$ cat src/rtl/merge_frame_arbiter_pkg.sv
// Shared definitions for the merge-path arbiters: FSM state encoding and
// merge-group sizing.
package merge_pkg;

  typedef enum logic [1:0] {
    ST_IDLE  = 2'd0,
    ST_XFER  = 2'd1,
    ST_BLOCK = 2'd2
  } state_e;

  localparam int THW_DEFAULT = 6;
  localparam int GRP_FRAMES  = 2 ** THW_DEFAULT;

  // Frames per merge group for a given group-size exponent.
  function automatic int grp_frames(input int thw);
    return 1 << thw;
  endfunction

endpackage

$ cat src/rtl/merge_frame_arbiter_if.sv
// Channel-side and pipeline-side streams of the frame arbiter. The arbiter
// takes the master view; the environment takes the slave view.
interface merge_frame_arbiter_if #(
  parameter int NCH  = 4,
  parameter int DW   = 32,
  parameter int SW   = 8,
  parameter int SHW  = 32,
  parameter int THHW = 32
);
  logic [NCH-1:0]      s_valid;
  logic [NCH-1:0]      s_ready;
  logic [NCH-1:0]      s_last;
  logic [NCH*DW-1:0]   s_data;
  logic [NCH*SHW-1:0]  s_sh;
  logic [NCH*THHW-1:0] s_thh;
  logic                m_ready;
  logic                m_valid;
  logic                m_last;
  logic [DW-1:0]       m_data;
  logic [SHW-1:0]      m_sh;
  logic [THHW-1:0]     m_thh;
  logic [SW-1:0]       m_ch;

  modport master (
    input  s_valid, s_last, s_data, s_sh, s_thh, m_ready,
    output s_ready, m_valid, m_last, m_data, m_sh, m_thh, m_ch
  );

  modport slave (
    output s_valid, s_last, s_data, s_sh, s_thh, m_ready,
    input  s_ready, m_valid, m_last, m_data, m_sh, m_thh, m_ch
  );
endinterface

$ cat src/rtl/merge_frame_arbiter_rr_pick.sv
// Combinational round-robin picker: first requester at or after ptr,
// wrapping modulo NCH (NCH need not be a power of two).
module rr_pick #(
  parameter int NCH = 4,
  parameter int IW  = (NCH > 1) ? $clog2(NCH) : 1
) (
  input  logic [NCH-1:0] req,
  input  logic [IW-1:0]  ptr,
  output logic [IW-1:0]  idx,
  output logic           any_req
);

  int k;

  // NOTE: every output gets a default first so no path can infer a latch.
  always_comb begin
    idx     = '0;
    any_req = 1'b0;
    k       = 0;
    for (int i = 0; i < NCH; i++) begin
      k = int'(ptr) + i;
      if (k >= NCH) k = k - NCH;
      if (!any_req && req[k]) begin
        any_req = 1'b1;
        idx     = IW'(k);
      end
    end
  end

endmodule

$ cat src/rtl/merge_frame_arbiter.sv
// Frame-granular round-robin arbiter feeding merge_pipeline: holds a grant for a
// whole frame, counts frames per merge group, stalls while the pipeline swaps banks.
module merge_frame_arbiter
  import merge_pkg::*;
#(
  parameter int NCH  = 4,
  parameter int DW   = 32,
  parameter int SW   = 8,
  parameter int SHW  = 32,
  parameter int THW  = 6,
  parameter int THHW = 32
) (
  input  logic                 clk,
  input  logic                 reset,
  merge_frame_arbiter_if.master bus,
  input  logic [THW:0]         pipe_th,
  output logic [THW-1:0]       grp_cnt,
  output logic                 grp_done
);

  localparam int IW = (NCH > 1) ? $clog2(NCH) : 1;
  localparam logic [THW:0] GRP_TH = (THW + 1)'(grp_frames(THW));

  state_e          state;
  logic [IW-1:0]   rr_ptr;
  logic [IW-1:0]   grant;
  logic [IW-1:0]   win;
  logic            any_req;
  logic            xfer;
  logic            accept_last;
  logic            sel_valid;
  logic            sel_last;
  logic [DW-1:0]   sel_data;
  logic [SHW-1:0]  sel_sh;
  logic [THHW-1:0] sel_thh;

  rr_pick #(.NCH(NCH), .IW(IW)) u_pick (
    .req     (bus.s_valid),
    .ptr     (rr_ptr),
    .idx     (win),
    .any_req (any_req)
  );

  always_comb begin
    sel_valid = 1'b0;
    sel_last  = 1'b0;
    sel_data  = '0;
    sel_sh    = '0;
    sel_thh   = '0;
    for (int k = 0; k < NCH; k++) begin
      if (grant == IW'(k)) begin
        sel_valid = bus.s_valid[k];
        sel_last  = bus.s_last[k];
        sel_data  = bus.s_data[k*DW +: DW];
        sel_sh    = bus.s_sh[k*SHW +: SHW];
        sel_thh   = bus.s_thh[k*THHW +: THHW];
      end
    end
  end

  // Zero-latency pass-through while a frame is granted; payload is zero when idle.
  assign xfer         = (state == ST_XFER);
  assign bus.m_valid  = xfer & sel_valid;
  assign bus.m_last   = bus.m_valid & sel_last;
  assign bus.m_data   = bus.m_valid ? sel_data : '0;
  assign bus.m_sh     = bus.m_valid ? sel_sh   : '0;
  assign bus.m_thh    = bus.m_valid ? sel_thh  : '0;
  assign accept_last  = bus.m_valid & bus.m_ready & bus.m_last;

  always_comb begin
    bus.s_ready = '0;
    if (xfer) bus.s_ready[grant] = bus.m_ready;
  end

  // NOTE: sequential state uses non-blocking assignments only.
  always_ff @(posedge clk) begin
    if (reset) begin
      state    <= ST_IDLE;
      rr_ptr   <= '0;
      grant    <= '0;
      bus.m_ch <= '0;
      grp_cnt  <= '0;
      grp_done <= 1'b0;
    end else begin
      grp_done <= 1'b0;
      unique case (state)
        ST_IDLE: begin
          if (pipe_th == GRP_TH) begin
            state <= ST_BLOCK;
          end else if (any_req) begin
            grant    <= win;
            bus.m_ch <= SW'(win);
            state    <= ST_XFER;
          end
        end
        ST_XFER: begin
          if (accept_last) begin
            rr_ptr   <= (grant == IW'(NCH - 1)) ? '0 : grant + IW'(1);
            grp_cnt  <= grp_cnt + THW'(1);
            grp_done <= &grp_cnt;
            state    <= ST_IDLE;
          end
        end
        ST_BLOCK: begin
          if (pipe_th < GRP_TH) state <= ST_IDLE;
        end
        default: state <= ST_IDLE;
      endcase
    end
  end

endmodule

$ cat src/flat_wrapper.sv
// flat-port wrapper written by rule: the top's interface ports become plain ports
module merge_frame_arbiter_flat import merge_pkg::*;
#(
  parameter int NCH  = 4,
  parameter int DW   = 32,
  parameter int SW   = 8,
  parameter int SHW  = 32,
  parameter int THW  = 6,
  parameter int THHW = 32
)
  (clk, reset, pipe_th, grp_cnt, grp_done, bus_s_valid, bus_s_last, bus_s_data, bus_s_sh, bus_s_thh, bus_m_ready, bus_s_ready, bus_m_valid, bus_m_last, bus_m_data, bus_m_sh, bus_m_thh, bus_m_ch);
  merge_frame_arbiter_if #(.NCH(NCH), .DW(DW), .SW(SW), .SHW(SHW), .THHW(THHW)) bus_i ();
  input  logic clk;
  input  logic reset;
  input  logic [THW:0] pipe_th;
  output logic [THW-1:0] grp_cnt;
  output logic grp_done;
  input wire logic [$bits(bus_i.s_valid)-1:0] bus_s_valid;
  input wire logic [$bits(bus_i.s_last)-1:0] bus_s_last;
  input wire logic [$bits(bus_i.s_data)-1:0] bus_s_data;
  input wire logic [$bits(bus_i.s_sh)-1:0] bus_s_sh;
  input wire logic [$bits(bus_i.s_thh)-1:0] bus_s_thh;
  input wire logic [$bits(bus_i.m_ready)-1:0] bus_m_ready;
  output wire logic [$bits(bus_i.s_ready)-1:0] bus_s_ready;
  output wire logic [$bits(bus_i.m_valid)-1:0] bus_m_valid;
  output wire logic [$bits(bus_i.m_last)-1:0] bus_m_last;
  output wire logic [$bits(bus_i.m_data)-1:0] bus_m_data;
  output wire logic [$bits(bus_i.m_sh)-1:0] bus_m_sh;
  output wire logic [$bits(bus_i.m_thh)-1:0] bus_m_thh;
  output wire logic [$bits(bus_i.m_ch)-1:0] bus_m_ch;
  assign bus_i.s_valid = bus_s_valid;
  assign bus_i.s_last = bus_s_last;
  assign bus_i.s_data = bus_s_data;
  assign bus_i.s_sh = bus_s_sh;
  assign bus_i.s_thh = bus_s_thh;
  assign bus_i.m_ready = bus_m_ready;
  assign bus_s_ready = bus_i.s_ready;
  assign bus_m_valid = bus_i.m_valid;
  assign bus_m_last = bus_i.m_last;
  assign bus_m_data = bus_i.m_data;
  assign bus_m_sh = bus_i.m_sh;
  assign bus_m_thh = bus_i.m_thh;
  assign bus_m_ch = bus_i.m_ch;
  merge_frame_arbiter #(.NCH(NCH), .DW(DW), .SW(SW), .SHW(SHW), .THW(THW), .THHW(THHW)) u_core (.clk(clk), .reset(reset), .bus(bus_i), .pipe_th(pipe_th), .grp_cnt(grp_cnt), .grp_done(grp_done));
endmodule
$ cat config.mk
export PLATFORM = asap7
export DESIGN_NAME = merge_frame_arbiter_flat
export DESIGN_NICKNAME = d
export VERILOG_FILES = /design/src/rtl/merge_frame_arbiter_pkg.sv /design/src/rtl/merge_frame_arbiter_if.sv /design/src/rtl/merge_frame_arbiter_rr_pick.sv /design/src/rtl/merge_frame_arbiter.sv /design/src/flat_wrapper.sv
export SDC_FILE = /design/constraint.sdc
export NUM_CORES = 1
export LEC_CHECK = 0
export BUFFER_PORTS_ARGS = -buffer_cell BUFx2_ASAP7_75t_R
export CAP_MARGIN = 5
export CORE_AREA = 0.5 0.5 17.4 17.6
export CORNER = BC
export CTS_BUF_LIST = BUFx8_ASAP7_75t_R
export CTS_CLUSTER_SIZE = 14
export DETAILED_ROUTE_END_ITERATION = 8
export DIE_AREA = 0 0 17.9 18.1
export PLACE_DENSITY = 0.58
export SLEW_MARGIN = 20
export SYNTH_ARGS = -nofsm -noshare
export SYNTH_HDL_FRONTEND = slang
export SYNTH_HIERARCHICAL = 1
export SYNTH_MINIMUM_KEEP_SIZE = 0
export SYNTH_SLANG_ARGS = --single-unit
export TNS_END_PERCENT = 20
$ cat constraint.sdc
# times in ps, capacitances in fF
create_clock -name clk -period 170 [get_ports clk]
set_input_delay 8.5 -clock clk [delete_from_list [all_inputs] [get_ports clk]]
set_output_delay 8.5 -clock clk [all_outputs]
set_load 1 [all_outputs]
## Yosys cells after proc, flatten, opt, wreduce, memory -nomap -nowiden

Cells that the tools add are included.

- Input bits: 402
- Word-level logic and storage cells: 112
- Bits in registers: 13
- Output and inout port bits: 117

- Bitwise gates (word level): 8
- Eq/ne operators: 9
- Magnitude comparators: 11
- Multiplexer cells: 56
- Add/subtract/negate cells: 9
- Reduce and logical (&&, ||, !) cells: 14

Operators by type and width:

| cell | count |
|---|---|
| $mux 32 | 19 |
| $lt 32x4->1 const B | 4 |
| $mux 1 | 21 |
| $mux 2 | 9 |
| $sub 3x3->4 const B | 3 |
| $ge 3x3->1 const B | 3 |
| $bmux 1 s2 | 4 |
| $eq 7x7->1 const B | 1 |
| $lt 7x7->1 const B | 1 |
| $add 2x2->3 const B | 2 |
| $add 6x1->6 const B | 1 |
| $eq 2x2->1 const B | 3 |
| $pmux 2 s3 | 1 |
| $reduce_and 3->1 | 2 |
| $reduce_and 6->1 | 1 |
| $and 1x1->1 | 4 |
| $and 4x4->4 | 1 |
| $eq 2x1->1 const B | 2 |
| $logic_and 1x1->1 | 4 |
| $logic_not 2->1 | 2 |
| $mux 4 | 1 |
| $sub 2x3->4 const B | 1 |
| $add 2x1->3 const B | 1 |
| $ge 2x3->1 const B | 1 |
| other kinds (11) | 15 |

## Depth between registers and ports, before layout

Gate-level depths: netlist of the first run.

- Depth after elaboration: 18
- Mapped depth: 8
- Mapped depth without buffers: 6

## Modules after synthesis

The synthesis of the first run kept the hierarchy.

Modules (own cells, without submodules):

| module | instances | area an instance (um^2) | cells an instance | seq. area each (um^2) |
|---|---|---|---|---|
| merge_frame_arbiter | 1 | 71.252 | 763 | 3.791 |
| rr_pick | 1 | 1.400 | 15 | 0.000 |

## Worst setup path before layout of the first run

OpenSTA, ideal clock, no wires.

- Path type: register to register
- From: register u_core/bus.m_ch[0] (netlist name)
- To: register u_core.rr_ptr[1]
- Clock period less this slack: 187.2 ps
- Path slack: -17.2 ps
- Path buffers: 2
- Stages on the path, launching flop included: 9
- Arrival: 172.0 ps
- Setup time: 15.2 ps
- Required time: 154.8 ps
- Path through: DFFHQNx1 -> INVx2 -> BUFx6f -> AO21x1 -> AOI22x1 -> INVx4 -> BUFx2 -> NAND2x1 -> OA211x2

RTL lines:

| what | line | source |
|---|---|---|
| end signal, assigned | merge_frame_arbiter.sv:98 | `rr_ptr <= (grant == IW'(NCH - 1)) ? '0 : grant + IW'(1);` |
| end, declared | merge_frame_arbiter.sv:25 | `logic [IW-1:0] rr_ptr;` |

==> impl_summary.md, run 1 <==
Outcome
The run finished, with violations left. The final reports fail on negative setup slack.

Synth
The share of the Yosys chip area taken by registers is 5.22%. The synthesized netlist cell count is 778. The synthesized area is 72.7 um2.

In the synthesized netlist the dominant register cell turns out to be DFFHQNx1_ASAP7_75t_R. The number of distinct standard cells referenced by the synthesized netlist is 28. In this run the mean area of a mapped cell was 0.0934 um2. The proportion of synthesized flip-flops having asynchronous set or reset is 0%. After synthesis the netlist holds a flip-flop and latch count of 13. The Yosys step of the flow raised 34 warnings.

Detailed routing
The routed length per instance is 2.19 um. The final wirelength is 3120 um. In this run, the number of DRC markers left after iteration 0 of detailed routing was 245.

Summed over all nets, wire length on M3 after detailed routing comes to 1340 um. The count of TritonRoute iterations in the first routing pass is 4. After detailed routing, the M4 layer carries 409 um of wire. The vias per cell is 6.68. The routed length on M2 is 1100 um. In this run the remaining antenna-violating nets after routing total 0.

The routed layout has 9,521 vias. The final routed DRC violation total is 0.

Pwr
The clock network is responsible for 7.7% of the overall power. Power spread over the standard cell area amounts to 13,300 mW/mm2. The internal power summed over all cells is 1050 uW.

The sequential cell fraction of total power is 8.0%. The switching share of power is 34.5%. The power spent charging and discharging nets is 554 uW.

Combinational logic is responsible for 84.3% of the overall power. The leakage component of the power is 0.0943 uW. The maximum ir drop on the vdd rail is 5.19 mV.

Critical path
The depth of the worst register-to-register path is 10. In this run the critical register-to-register path is captured at u_core/grp_cnt[2]. The worst path arrival time is 234 ps.

STA classifies the critical path endpoint as an output port. In this run the register-to-register setup slack is -46 ps. By startpoint and endpoint, the worst setup path is classified as reg2out.

The launching point of the worst reg2reg path is u_core/bus.m_ch[0]. The kind of start point of the critical path is a flip-flop. STA puts the critical path data required time at 162 ps. The maximum net fanout on the critical path is 33.

Clock tree
In this run the number of H-tree levels came out at 1. The number of sinks driven by the clock tree is 13. The TritonCTS buffer count is 3. The largest buffer count on any clock path is 2. The buffer cell driving the clock tree root is BUFx8_ASAP7_75t_R. The clock-pin slew on the worst setup and hold paths is 9 ps. The insertion delay to the later sink of the worst-skew pair is 33 ps.

The clock tree from TritonCTS is done.

Layout
The layout filler cell count is 1,540. The cell area after layout is 120 um2. Compared with the post-synthesis result, the final layout area differs by 65.7%. The fraction of layout cells with a size suffix above 1 is 78.2%. 0 antenna diodes ended up in the layout. The final net count is 1,703.

Placement
The HPWL after detailed placement is 2530 um. The final weighted congestion in routability-driven placement is 0.614. The number of buffers inserted by port buffering is 512. After detailed placement, the total cell area comes to 115 um2. The pre-CTS setup slack is -39.2 ps.

Timing
After layout, the worst path uses 143% of the clock period. The final hold violation count was 0. Measured against its own limit, the worst slew margin works out to 75.0%. The setup-violating endpoint count in the final report is 113. For the pin with the worst max-slew slack, the measured transition is 80.0 ps.

The clock period minus final worst setup slack is 243 ps. Across the routed clock network, the largest skew measured is 0.822 ps. Derived from the worst setup path, the maximum achievable clock frequency is 4120 MHz. After layout, the worst setup slack is -72.8 ps. Setup repair after global routing could not meet its margin everywhere. The final number of max-transition violations is 0.

Floorplan
The floorplan step defined a die boundary enclosing 324 um2. The floorplan step set the die width to 17.9 um. For this design the top-level I/O count stands at 519. For this configuration, the core starts out at a cell density of 25.4%. The die is 18.1 um tall.

The area inside the core boundary is 287 um2. The cell row count is 63.

GRT
The via count of the first global-routing pass came to 8,904. The total routing resource utilization after global routing is 10.8%. The sum of overflow across all layers after global routing is 0. The wire length of the first global-routing pass is 4520 um. The largest net degree at the start of global routing is 50.

Flow run
The tool flagged a number of max-cap violations equal to 0.

Hold path
Counting instances, the worst hold path has a depth of 3. The origin of the worst min-delay path is pipe_th[6]. The worst hold path terminates at u_core/state[1]. The worst hold path belongs to the class in2reg.
## cells in the mapped netlist, types with 4 or more instances
cell type / instances / area [um2]
BUFx6f_ASAP7_75t_R: 5 / 0.729
AND4x1_ASAP7_75t_R: 5 / 0.510
DFFHQNx1_ASAP7_75t_R: 13 / 3.79
BUFx3_ASAP7_75t_R: 6 / 0.525
AO21x1_ASAP7_75t_R: 208 / 18.2
AND5x1_ASAP7_75t_R: 5 / 0.583
OR3x1_ASAP7_75t_R: 7 / 0.612
OR2x2_ASAP7_75t_R: 96 / 8.40
OA211x2_ASAP7_75t_R: 103 / 12.0
BUFx2_ASAP7_75t_R: 77 / 5.61
AND3x1_ASAP7_75t_R: 4 / 0.350
AND2x2_ASAP7_75t_R: 200 / 17.5
INVx1_ASAP7_75t_R: 21 / 0.919
NOR2x1_ASAP7_75t_R: 7 / 0.612
## how the worst max path moves through the flow
stage	start	endpoint	slack [ps]
floorplan	u_core/bus.m_ch[0]	u_core/grp_cnt[4]	-16
global placement	u_core/bus.m_ch[0]	bus_m_data[11]	-38
detailed placement	u_core/bus.m_ch[0]	bus_m_data[12]	-39
CTS	u_core/bus.m_ch[0]	bus_m_sh[7]	-70
global route	u_core/bus.m_ch[0]	bus_m_data[17]	-79
finish	u_core/bus.m_ch[0]	bus_m_thh[0]	-73
## kinds of logic (layout without fill, tap and decap cells)
group                  count (synthesis)  after routing  synth area share (%)
buffers and inverters                112            629                  11.0
AO/OA/AOI/OAI                        321            321                  43.3
flip-flops                            13             13                  5.22
other                                  1              6                0.0602
AND/OR/NAND/NOR                      330            330                  40.2
XOR/XNOR                               1              1                 0.221
## critical path, cell delays in order (launching register included)
cell and delay (ps):
DFFHQNx3_ASAP7_75t_R 52, BUFx6f_ASAP7_75t_R 16, INVx4_ASAP7_75t_R 5, BUFx3_ASAP7_75t_R 20, BUFx12f_ASAP7_75t_R 19, AO21x1_ASAP7_75t_R 22
OR2x2_ASAP7_75t_R 16, OA211x2_ASAP7_75t_R 27, BUFx3_ASAP7_75t_R 13
## cell type report
class	count	area, um2	share of cell area (%)
tap	126	3.67	3.05
timing repair inverter	2	0.175	0.145
tie	6	0.262	0.218
multi-input combinational	652	61.7	51.3
clock buffer	3	0.525	0.436
clock inverter	1	0.0437	0.0363
timing repair buffer	599	48.9	40.6
sequential	13	3.83	3.19
inverter	24	1.22	1.02
## power by group through the flow
stage                     sequential [uW]  combinational, uW  clock, uW
after floorplan                       129                845          0
after global placement                131               1260          0
after detailed placement              131               1260          0
after CTS                             128               1330        125
after global routing                  128               1400        130
final                                 128               1350        124
## cells in the final DEF (no fill, tap or decap), drive strengths merged
cell type    n
OR3          7
NOR2         7
AO22         1
NAND2        2
XOR2         1
TIELO        6
AND4         5
AND3         4
OR5          2
AND5         5
OA211      103
OR4          2
OA21         1
AOI211       1
AOI22        2
OAI21        2
INV         27
AND2       200
AO21       208
BUF        602
AO32         1
DFFHQN      13
AOI21        2
OR2         96
## layer usage
metal  global-route usage [%]  part of all wire, %
M7                          0                    0
M6                          0                    0
M5                       5.00                  8.7
M4                       4.92                   13
M3                       20.3                   43
M2                       23.1                   35
## through the flow
stage / instances / setup TNS, ps / total power [uW] / utilization [%] / hold slack, ps
after floorplan: 783 / -1006 / 974 / - / 21.8
after global placement: 1401 / -3622 / 1390 / 40.2 / 25.2
after detailed placement: 1401 / -3768 / 1390 / 40.2 / 24.7
after CTS: 1425 / -7144 / 1580 / 41.6 / 1.58
after global routing: 1426 / -7973 / 1660 / 42.0 / 1.91
final: 1426 / -7186 / 1600 / 42.0 / 1.40
## timing repair
| item | in CTS | in global routing |
|---|---|---|
| hold buffers | 1 | 0 |
| resized for setup | 45 | 43 |
| pin swaps | 3 | 17 |
| endpoints found under the setup margin | 112 | 113 |
| gates cloned | 9 | 1 |
| setup buffers | 11 | 0 |
| endpoints found under the hold margin | 1 | 0 |
## sequential cells by signal (all words and copies together), names as in the netlist
signal           flops
u_core/bus.m_ch      2
u_core/grp_done      1
u_core/grp_cnt       6
u_core/state         2
u_core/rr_ptr        2
Note: power is estimated with default switching activity, not from simulation.
==> inputs of run 2 (changes only) <==
--- a/config.mk
+++ b/config.mk
@@ -13,7 +13,7 @@
 export CTS_CLUSTER_SIZE = 14
 export DETAILED_ROUTE_END_ITERATION = 8
 export DIE_AREA = 0 0 17.9 18.1
-export PLACE_DENSITY = 0.58
+export PLACE_DENSITY = 0.56
 export SLEW_MARGIN = 20
 export SYNTH_ARGS = -nofsm -noshare
 export SYNTH_HDL_FRONTEND = slang
==> constraint.sdc (replaced) <==
# times in ps, capacitances in fF
create_clock -name clk -period 300 [get_ports clk]
set_input_delay 15 -clock clk [delete_from_list [all_inputs] [get_ports clk]]
set_output_delay 15 -clock clk [all_outputs]
set_load 1 [all_outputs]
==> impl_summary.md, run 2 (synthesized netlist as in run 1, its figures left out) <==
Timing
The final critical-path setup slack is -0.732 ps (+72.1 ps). The final number of max-transition violations came to 0 (unchanged). The setup-violating endpoint count in the final report was 1 (-99%).

Setup repair after global routing left no endpoint under its margin. The period utilization is 100%. The worst clock skew on the final layout is 0.752 ps (-0.0700 ps). The worst slew slack as a fraction of its limit is 37.7% (-37 points). The pin slew with the least headroom to its limit is 199 ps (+119 ps).

The routed design could run at a clock period as short as 301 ps. Static timing analysis puts the maximum clock frequency at 3330 MHz. The final hold violation count is 0 (unchanged).

Clock tree
The number of sinks driven by the clock tree is 13 (unchanged). The clock-pin slew on the worst setup and hold paths came to 10 ps (about the same). The TritonCTS buffer count came to 3 (unchanged). The number of levels in the clock H-tree is 1 (unchanged). TritonCTS built the clock tree. The insertion delay to the later sink of the worst-skew pair is 33 ps (about the same). The root buffer cell chosen for the clock tree is BUFx8_ASAP7_75t_R. The largest buffer count on any clock path was 2 (unchanged).

Layout
More flip-flops sit in one register than any other, and that register is u_core/grp_cnt. The number of cells in the finished layout apart from fillers was 1,351 (-5.3%). The synthesis-to-layout area growth is 52.3%. The cell area after layout was 111 um2 (-8.0%).

The fraction of layout cells with a size suffix above 1 was 76.5% (-1.7 points). The most frequent standard cell in the layout excluding fill and tap cells is BUFx2_ASAP7_75t_R. The layout filler cell count came to 1,565 (+1.6%). Leaving out fill and tap cells, the most frequent cells in the layout are BUFx2_ASAP7_75t_R, AO21x1_ASAP7_75t_R, AND2x2_ASAP7_75t_R. The number of flip-flops under the largest register name is 6 (unchanged).

The final net count is 1,628 (-4.4%). The diode insertion count for antenna repair was 0 (unchanged).

GRT
The via count of the first global-routing pass is 8,448 (-5.1%). The sum of overflow across all layers after global routing came to 0 (unchanged). The wire length of the first global-routing pass is 4320 um (-4.5%).

The total routing resource utilization after global routing was 10.2% (-0.63 points). The largest net degree at the start of global routing is 117 (+130%).

Critical path
Traced cell by cell, the critical path runs through INVx4 > BUFx6f > BUFx16f > AO21x1 > OR2x2 > OA211x2 > BUFx2. The setup slack of the most critical reg-to-reg path is 54 ps (+101 ps). The critical path class is reg2out. The worst setup path is captured at an output port. The slowest stage of the critical path belongs to the cell DFFHQNx3_ASAP7_75t_R.

The worst path arrival time was 286 ps (+51 ps). The maximum net fanout on the critical path is 85 (+160%). The delay of the slowest cell on the worst path is 55 ps (+3 ps). The worst flop-to-flop path endpoint is u_core/rr_ptr[1].

In this run the critical register-to-register path is launched from u_core/bus.m_ch[0]. The depth of the worst register-to-register path is 7 (-3). The required time of the worst setup path is 285 ps (+123 ps). STA classifies the critical path startpoint as a flip-flop.

Pwr
The maximum ir drop on the vdd rail is 2.96 mV (-43%). The leakage component of the power is 0.0834 uW (-11%). The part of the power in combinational logic was 82.5% (-1.8 points).

The sequential cell fraction of total power was 8.9% (+0.9 points). The power spent charging and discharging nets is 293 uW (-47%). The power per unit of standard cell area is 7470 mW/mm2 (-44%). The internal power summed over all cells was 533 uW (-49%).

The power after layout was 826 uW (-48%). The switching share of power is 35.5% (+0.96 points). The clock network power share was 8.6% (+0.9 points).

Outcome
The run finished, with violations left. The final reports fail on negative setup slack.

Detailed routing
Routed signal wires occupy layers up through M5. The count of TritonRoute iterations in the first routing pass came to 4 (unchanged). The remaining antenna violation count was 0 (unchanged). The wire length on M3 was 1240 um (-7.0%). The routed length on M4 is 438 um (+7.1%).

The vias per cell is 6.82 (+2.1%). The routed length on M2 is 1070 um (-2.8%). The detailed router's first-iteration violation count was 307 (+25%). The number of vias after detailed routing is 9,213 (-3.2%). The final wirelength came to 2970 um (-4.9%). The routed length per instance is 2.20 um (+0.41%). The final routed DRC violation total is 0 (unchanged).

Placement
The total placed cells including tap cells was 1,342 (-4.2%). The HPWL after detailed placement was 2260 um (-11%). The placed cell area is 108 um2 (-6.0%). The number of buffers inserted by port buffering was 512 (unchanged).

The final weighted congestion in routability-driven placement came to 0.603 (-1.8%).

Hold path
For hold timing, the worst endpoint is u_core/state[1]. The path class of the tightest hold or removal check is in2reg. The cell depth of the worst hold path is 3 (unchanged).

The origin of the worst min-delay path is pipe_th[6].

Floorplan
The height of the chip is 18.1 um (unchanged). The total die area is 324 um2 (unchanged). The width of the die is 17.9 um (unchanged). The count of boundary I/O pins is 519 (unchanged). The cell row count is 63 (unchanged). The effective utilization at floorplan is 25.4% (unchanged). The area inside the core boundary came to 287 um2 (unchanged).

Flow run
The count of max-cap constraint violations is 0 (unchanged).
==> run 2: cell types whose count changed in the layout (fill, tap and decap cells not counted), sizes merged <==
cell  previous run  this run
BUF            602       529
INV             27        25
==> run 2: worst max path at each step <==
| stage | from | to |
|---|---|---|
| final | u_core/bus.m_ch[0] | bus_m_data[6] |
| after global routing | u_core/bus.m_ch[0] | bus_m_data[6] |
| after CTS | u_core/bus.m_ch[0] | bus_m_data[16] |
| after detailed placement | u_core/bus.m_ch[0] | bus_m_data[16] |
| after global placement | u_core/bus.m_ch[0] | bus_m_data[16] |
| after floorplan | u_core/bus.m_ch[0] | bus_m_thh[13] |
==> run 2: power groups by stage <==
stage                     Combinational [uW]  Clock, uW  Sequential (uW)
after floorplan                          475          0             73.2
after global placement                   661          0             75.4
after detailed placement                 661          0             75.5
after CTS                                663       71.2             73.7
after global routing                     708       73.8             73.8
final                                    681       71.1             73.7
==> run 2: cell type report <==
| class | count | area, um2 | share of cell area [%] |
|---|---|---|---|
| tie | 6 | 0.262 | 0.237 |
| tap | 126 | 3.67 | 3.32 |
| inverter | 24 | 1.18 | 1.07 |
| timing repair buffer | 526 | 39.6 | 35.7 |
| clock inverter | 1 | 0.0583 | 0.0527 |
| sequential | 13 | 3.83 | 3.46 |
| multi-input combinational | 652 | 61.6 | 55.6 |
| clock buffer | 3 | 0.525 | 0.474 |
==> run 2: metal layers <==
layer	vias up	track usage (%)
M1	3584	-
M2	4517	22.3
M3	849	18.2
M4	263	5.84
M5	0	4.01
M6	0	0
M7	-	0
==> run 2: repair_timing <==
item / in CTS / in global routing
setup buffers: 0 / 2
endpoints found under the setup margin: 0 / 38
resized for setup: 0 / 18
hold buffers: 1 / 0
hold endpoints to repair: 1 / 0
==> run 2: stage by stage <==
step / hold WS, ps / setup WS [ps] / util [%] / TNS (ps)
floorplan: 28.3 / 110 / - / 0
global placement: 32.0 / 53.3 / 37.8 / 0
detailed placement: 32.3 / 52.8 / 37.8 / 0
CTS: 8.21 / 17.1 / 38.1 / 0
global route: 9.33 / 3.14 / 38.6 / 0
finish: 8.34 / -0.732 / 38.6 / -0.732
==> run 2: worst max-delay path, delay by kind of cell (launching register included) <==
family | cells | cell delay, ps
compound gates | 2 | 60
simple gates | 1 | 16
buf+inv | 4 | 75
flops | 1 | 55
==> inputs of run 3 (changes only) <==
==> constraint.sdc (replaced) <==
# times in ps, capacitances in fF
create_clock -name clk -period 300 [get_ports clk]
set_input_delay 60 -clock clk [delete_from_list [all_inputs] [get_ports clk]]
set_output_delay 60 -clock clk [all_outputs]
set_load 1 [all_outputs]
==> impl_summary.md, run 3 (synthesized netlist as in run 1, its figures left out) <==
Layout
The number of flip-flops under the largest register name came to 6 (unchanged). The fraction of layout cells with a size suffix above 1 is 76.8% (+0.28 points). The register with the most flip-flops in the final layout is u_core/grp_cnt. The number of cells in the finished layout apart from fillers is 1,370 (+1.4%). In the layout the commonest cells are BUFx2_ASAP7_75t_R, AO21x1_ASAP7_75t_R, AND2x2_ASAP7_75t_R.

The library cell used most frequently in the layout, excluding fill and tap cells, is BUFx2_ASAP7_75t_R. The layout filler cell count is 1,516 (-3.1%). The share of the core filled with cells is 39.4% (+0.82 points). The diode insertion count for antenna repair came to 0 (unchanged). The final net count is 1,647 (+1.2%). The area growth from synthesis to layout is 55.6%.

Timing
The final number of max-transition violations is 53 (+53). The period utilization came to 124% (+24 points). The setup-violating endpoint count in the final report is 88 (+87).

The pin slew with the least headroom to its limit was 391 ps (+192 ps). The final critical-path setup slack came to -72.8 ps (-72.1 ps). The final hold violation count was 0 (unchanged). The worst clock skew on the final layout is 0.905 ps (+0.153 ps). The achievable frequency is 2680 MHz (-19%).

The clock period minus final worst setup slack is 373 ps (+72.1 ps). Setup repair after global routing could not meet its margin everywhere. The worst slew slack as a fraction of its limit came to -22.2% (-60 points).

Detailed routing
The final wirelength is 2980 um (+0.37%). The routed length per instance is 2.17 um (-1.0%). The vias per cell was 6.79 (-0.47%). The final routed DRC violation total is 0 (unchanged). The number of vias after detailed routing is 9,299 (+0.93%). The remaining antenna violation count is 0 (unchanged). The count of TritonRoute iterations in the first routing pass is 4 (unchanged). The detailed router's first-iteration violation count is 259 (-16%).

Clock tree
TritonCTS built the clock tree. The clock-pin slew on the worst setup and hold paths is 10 ps (about the same). The number of levels in the clock H-tree is 1 (unchanged). The insertion delay to the later sink of the worst-skew pair is 33 ps (about the same). The buffer cell driving the clock tree root is BUFx8_ASAP7_75t_R. The cts-stage hold buffer count is 0 (-1). The largest buffer count on any clock path is 2 (unchanged). The number of sinks driven by the clock tree is 13 (unchanged). The TritonCTS buffer count is 3 (unchanged).

Critical path
The critical path class is reg2out. The worst path arrival time is 313 ps (+27 ps). The worst setup path is captured at an output port. The required time of the worst setup path is 240 ps (-45 ps).

The worst setup path is launched from a flip-flop. The setup slack of the most critical reg-to-reg path is 59 ps (+5 ps). The maximum net fanout on the critical path is 102 (+20%).

Hold path
The class of the worst hold path is in2reg.

Floorplan
The area inside the core boundary is 287 um2 (unchanged). The effective utilization at floorplan was 25.4% (unchanged). The cell row count was 63 (unchanged). The width of the die is 17.9 um (unchanged).

The height of the chip is 18.1 um (unchanged). The count of boundary I/O pins is 519 (unchanged). The total die area is 324 um2 (unchanged).

Outcome
The checks that failed: max-slew violations, negative setup slack. The run finished, with violations left.

GRT
The via count of the first global-routing pass is 8,612 (+1.9%). The wire length of the first global-routing pass is 4320 um (+0.21%). The sum of overflow across all layers after global routing is 0 (unchanged). The total routing resource utilization after global routing came to 10.3% (+0.046 points). The largest net degree at the start of global routing is 103 (-12%).

Placement
The final weighted congestion in routability-driven placement is 0.611 (+1.4%). The pre-CTS setup slack was 23.2 ps (-29.6 ps). The number of buffers inserted by port buffering is 512 (unchanged). The total placed cells including tap cells came to 1,359 (+1.3%).

The HPWL after detailed placement came to 2410 um (+6.9%).

Flow run
The count of max-cap constraint violations is 0 (unchanged).

Pwr
The maximum ir drop on the vdd rail is 3.35 mV (+13%). The power per unit of standard cell area came to 7460 mW/mm2 (about the same). The leakage component of the power was 0.0866 uW (+3.7%).
==> run 3: power breakdown <==
part / internal, uW / switching [uW] / total [uW]
sequential: 69.8 / 3.49 / 73.3
clock: 46.0 / 24.3 / 70.2
combinational: 430 / 270 / 700
==> run 3: cell type report <==
cell class                 instances  area (um2)  share of cell area (%)
multi-input combinational        652        61.5                    54.4
timing repair buffer             544        41.9                    37.1
sequential                        13        3.83                    3.39
tap                              126        3.67                    3.25
inverter                          24        1.18                    1.04
clock buffer                       3       0.525                   0.464
tie                                6       0.262                   0.232
timing repair inverter             1      0.0583                  0.0516
clock inverter                     1      0.0437                  0.0387
==> run 3: final timing paths <==
path                       from                 to  cells past startpoint
max          u_core/bus.m_ch[1]      bus_m_data[8]                      4
max reg2reg  u_core/bus.m_ch[0]  u_core/grp_cnt[2]                      7
min reg2reg     u_core/state[0]    u_core/state[1]                      1
min                       reset    u_core/state[0]                      2
==> run 3: per-stage QoR <==
stage | hold WS [ps] | power [uW] | area, um2 | TNS (ps)
after detailed placement | 44.5 | 746 | 110 | 0
final | 43.0 | 844 | 113 | -3757
after floorplan | 40.9 | 548 | 72.9 | 0
after CTS | 42.6 | 819 | 111 | 0
after global placement | 44.2 | 747 | 110 | 0
after global routing | 43.7 | 874 | 113 | -742
==> run 3: timing repair <==
| item | 4_1_cts | 5_1_grt |
|---|---|---|
| cloned | 0 | 2 |
| setup buffers | 2 | 3 |
| pin swaps | 22 | 23 |
| gates resized for setup | 3 | 32 |
| endpoints found under the setup margin | 87 | 93 |
==> run 3: critical path, stage by stage, from the launching register on <==
cell and delay [ps]:
DFFHQNx2_ASAP7_75t_R 46, INVx2_ASAP7_75t_R 8, BUFx6f_ASAP7_75t_R 19, OA211x2_ASAP7_75t_R 65, BUFx2_ASAP7_75t_R 18
==> run 3: per-layer routing <==
| metal | wire length (um) | vias to the layer above | GRT usage (%) | part of all wire (%) |
|---|---|---|---|---|
| M7 | 0 | - | 0 | 0 |
| M6 | 0 | 0 | 0 | 0 |
| M5 | 242 | 0 | 4.72 | 8.1 |
| M4 | 434 | 250 | 5.03 | 15 |
| M3 | 1240 | 926 | 18.2 | 42 |
| M2 | 1060 | 4501 | 22.7 | 36 |
| M1 | - | 3622 | - | - |
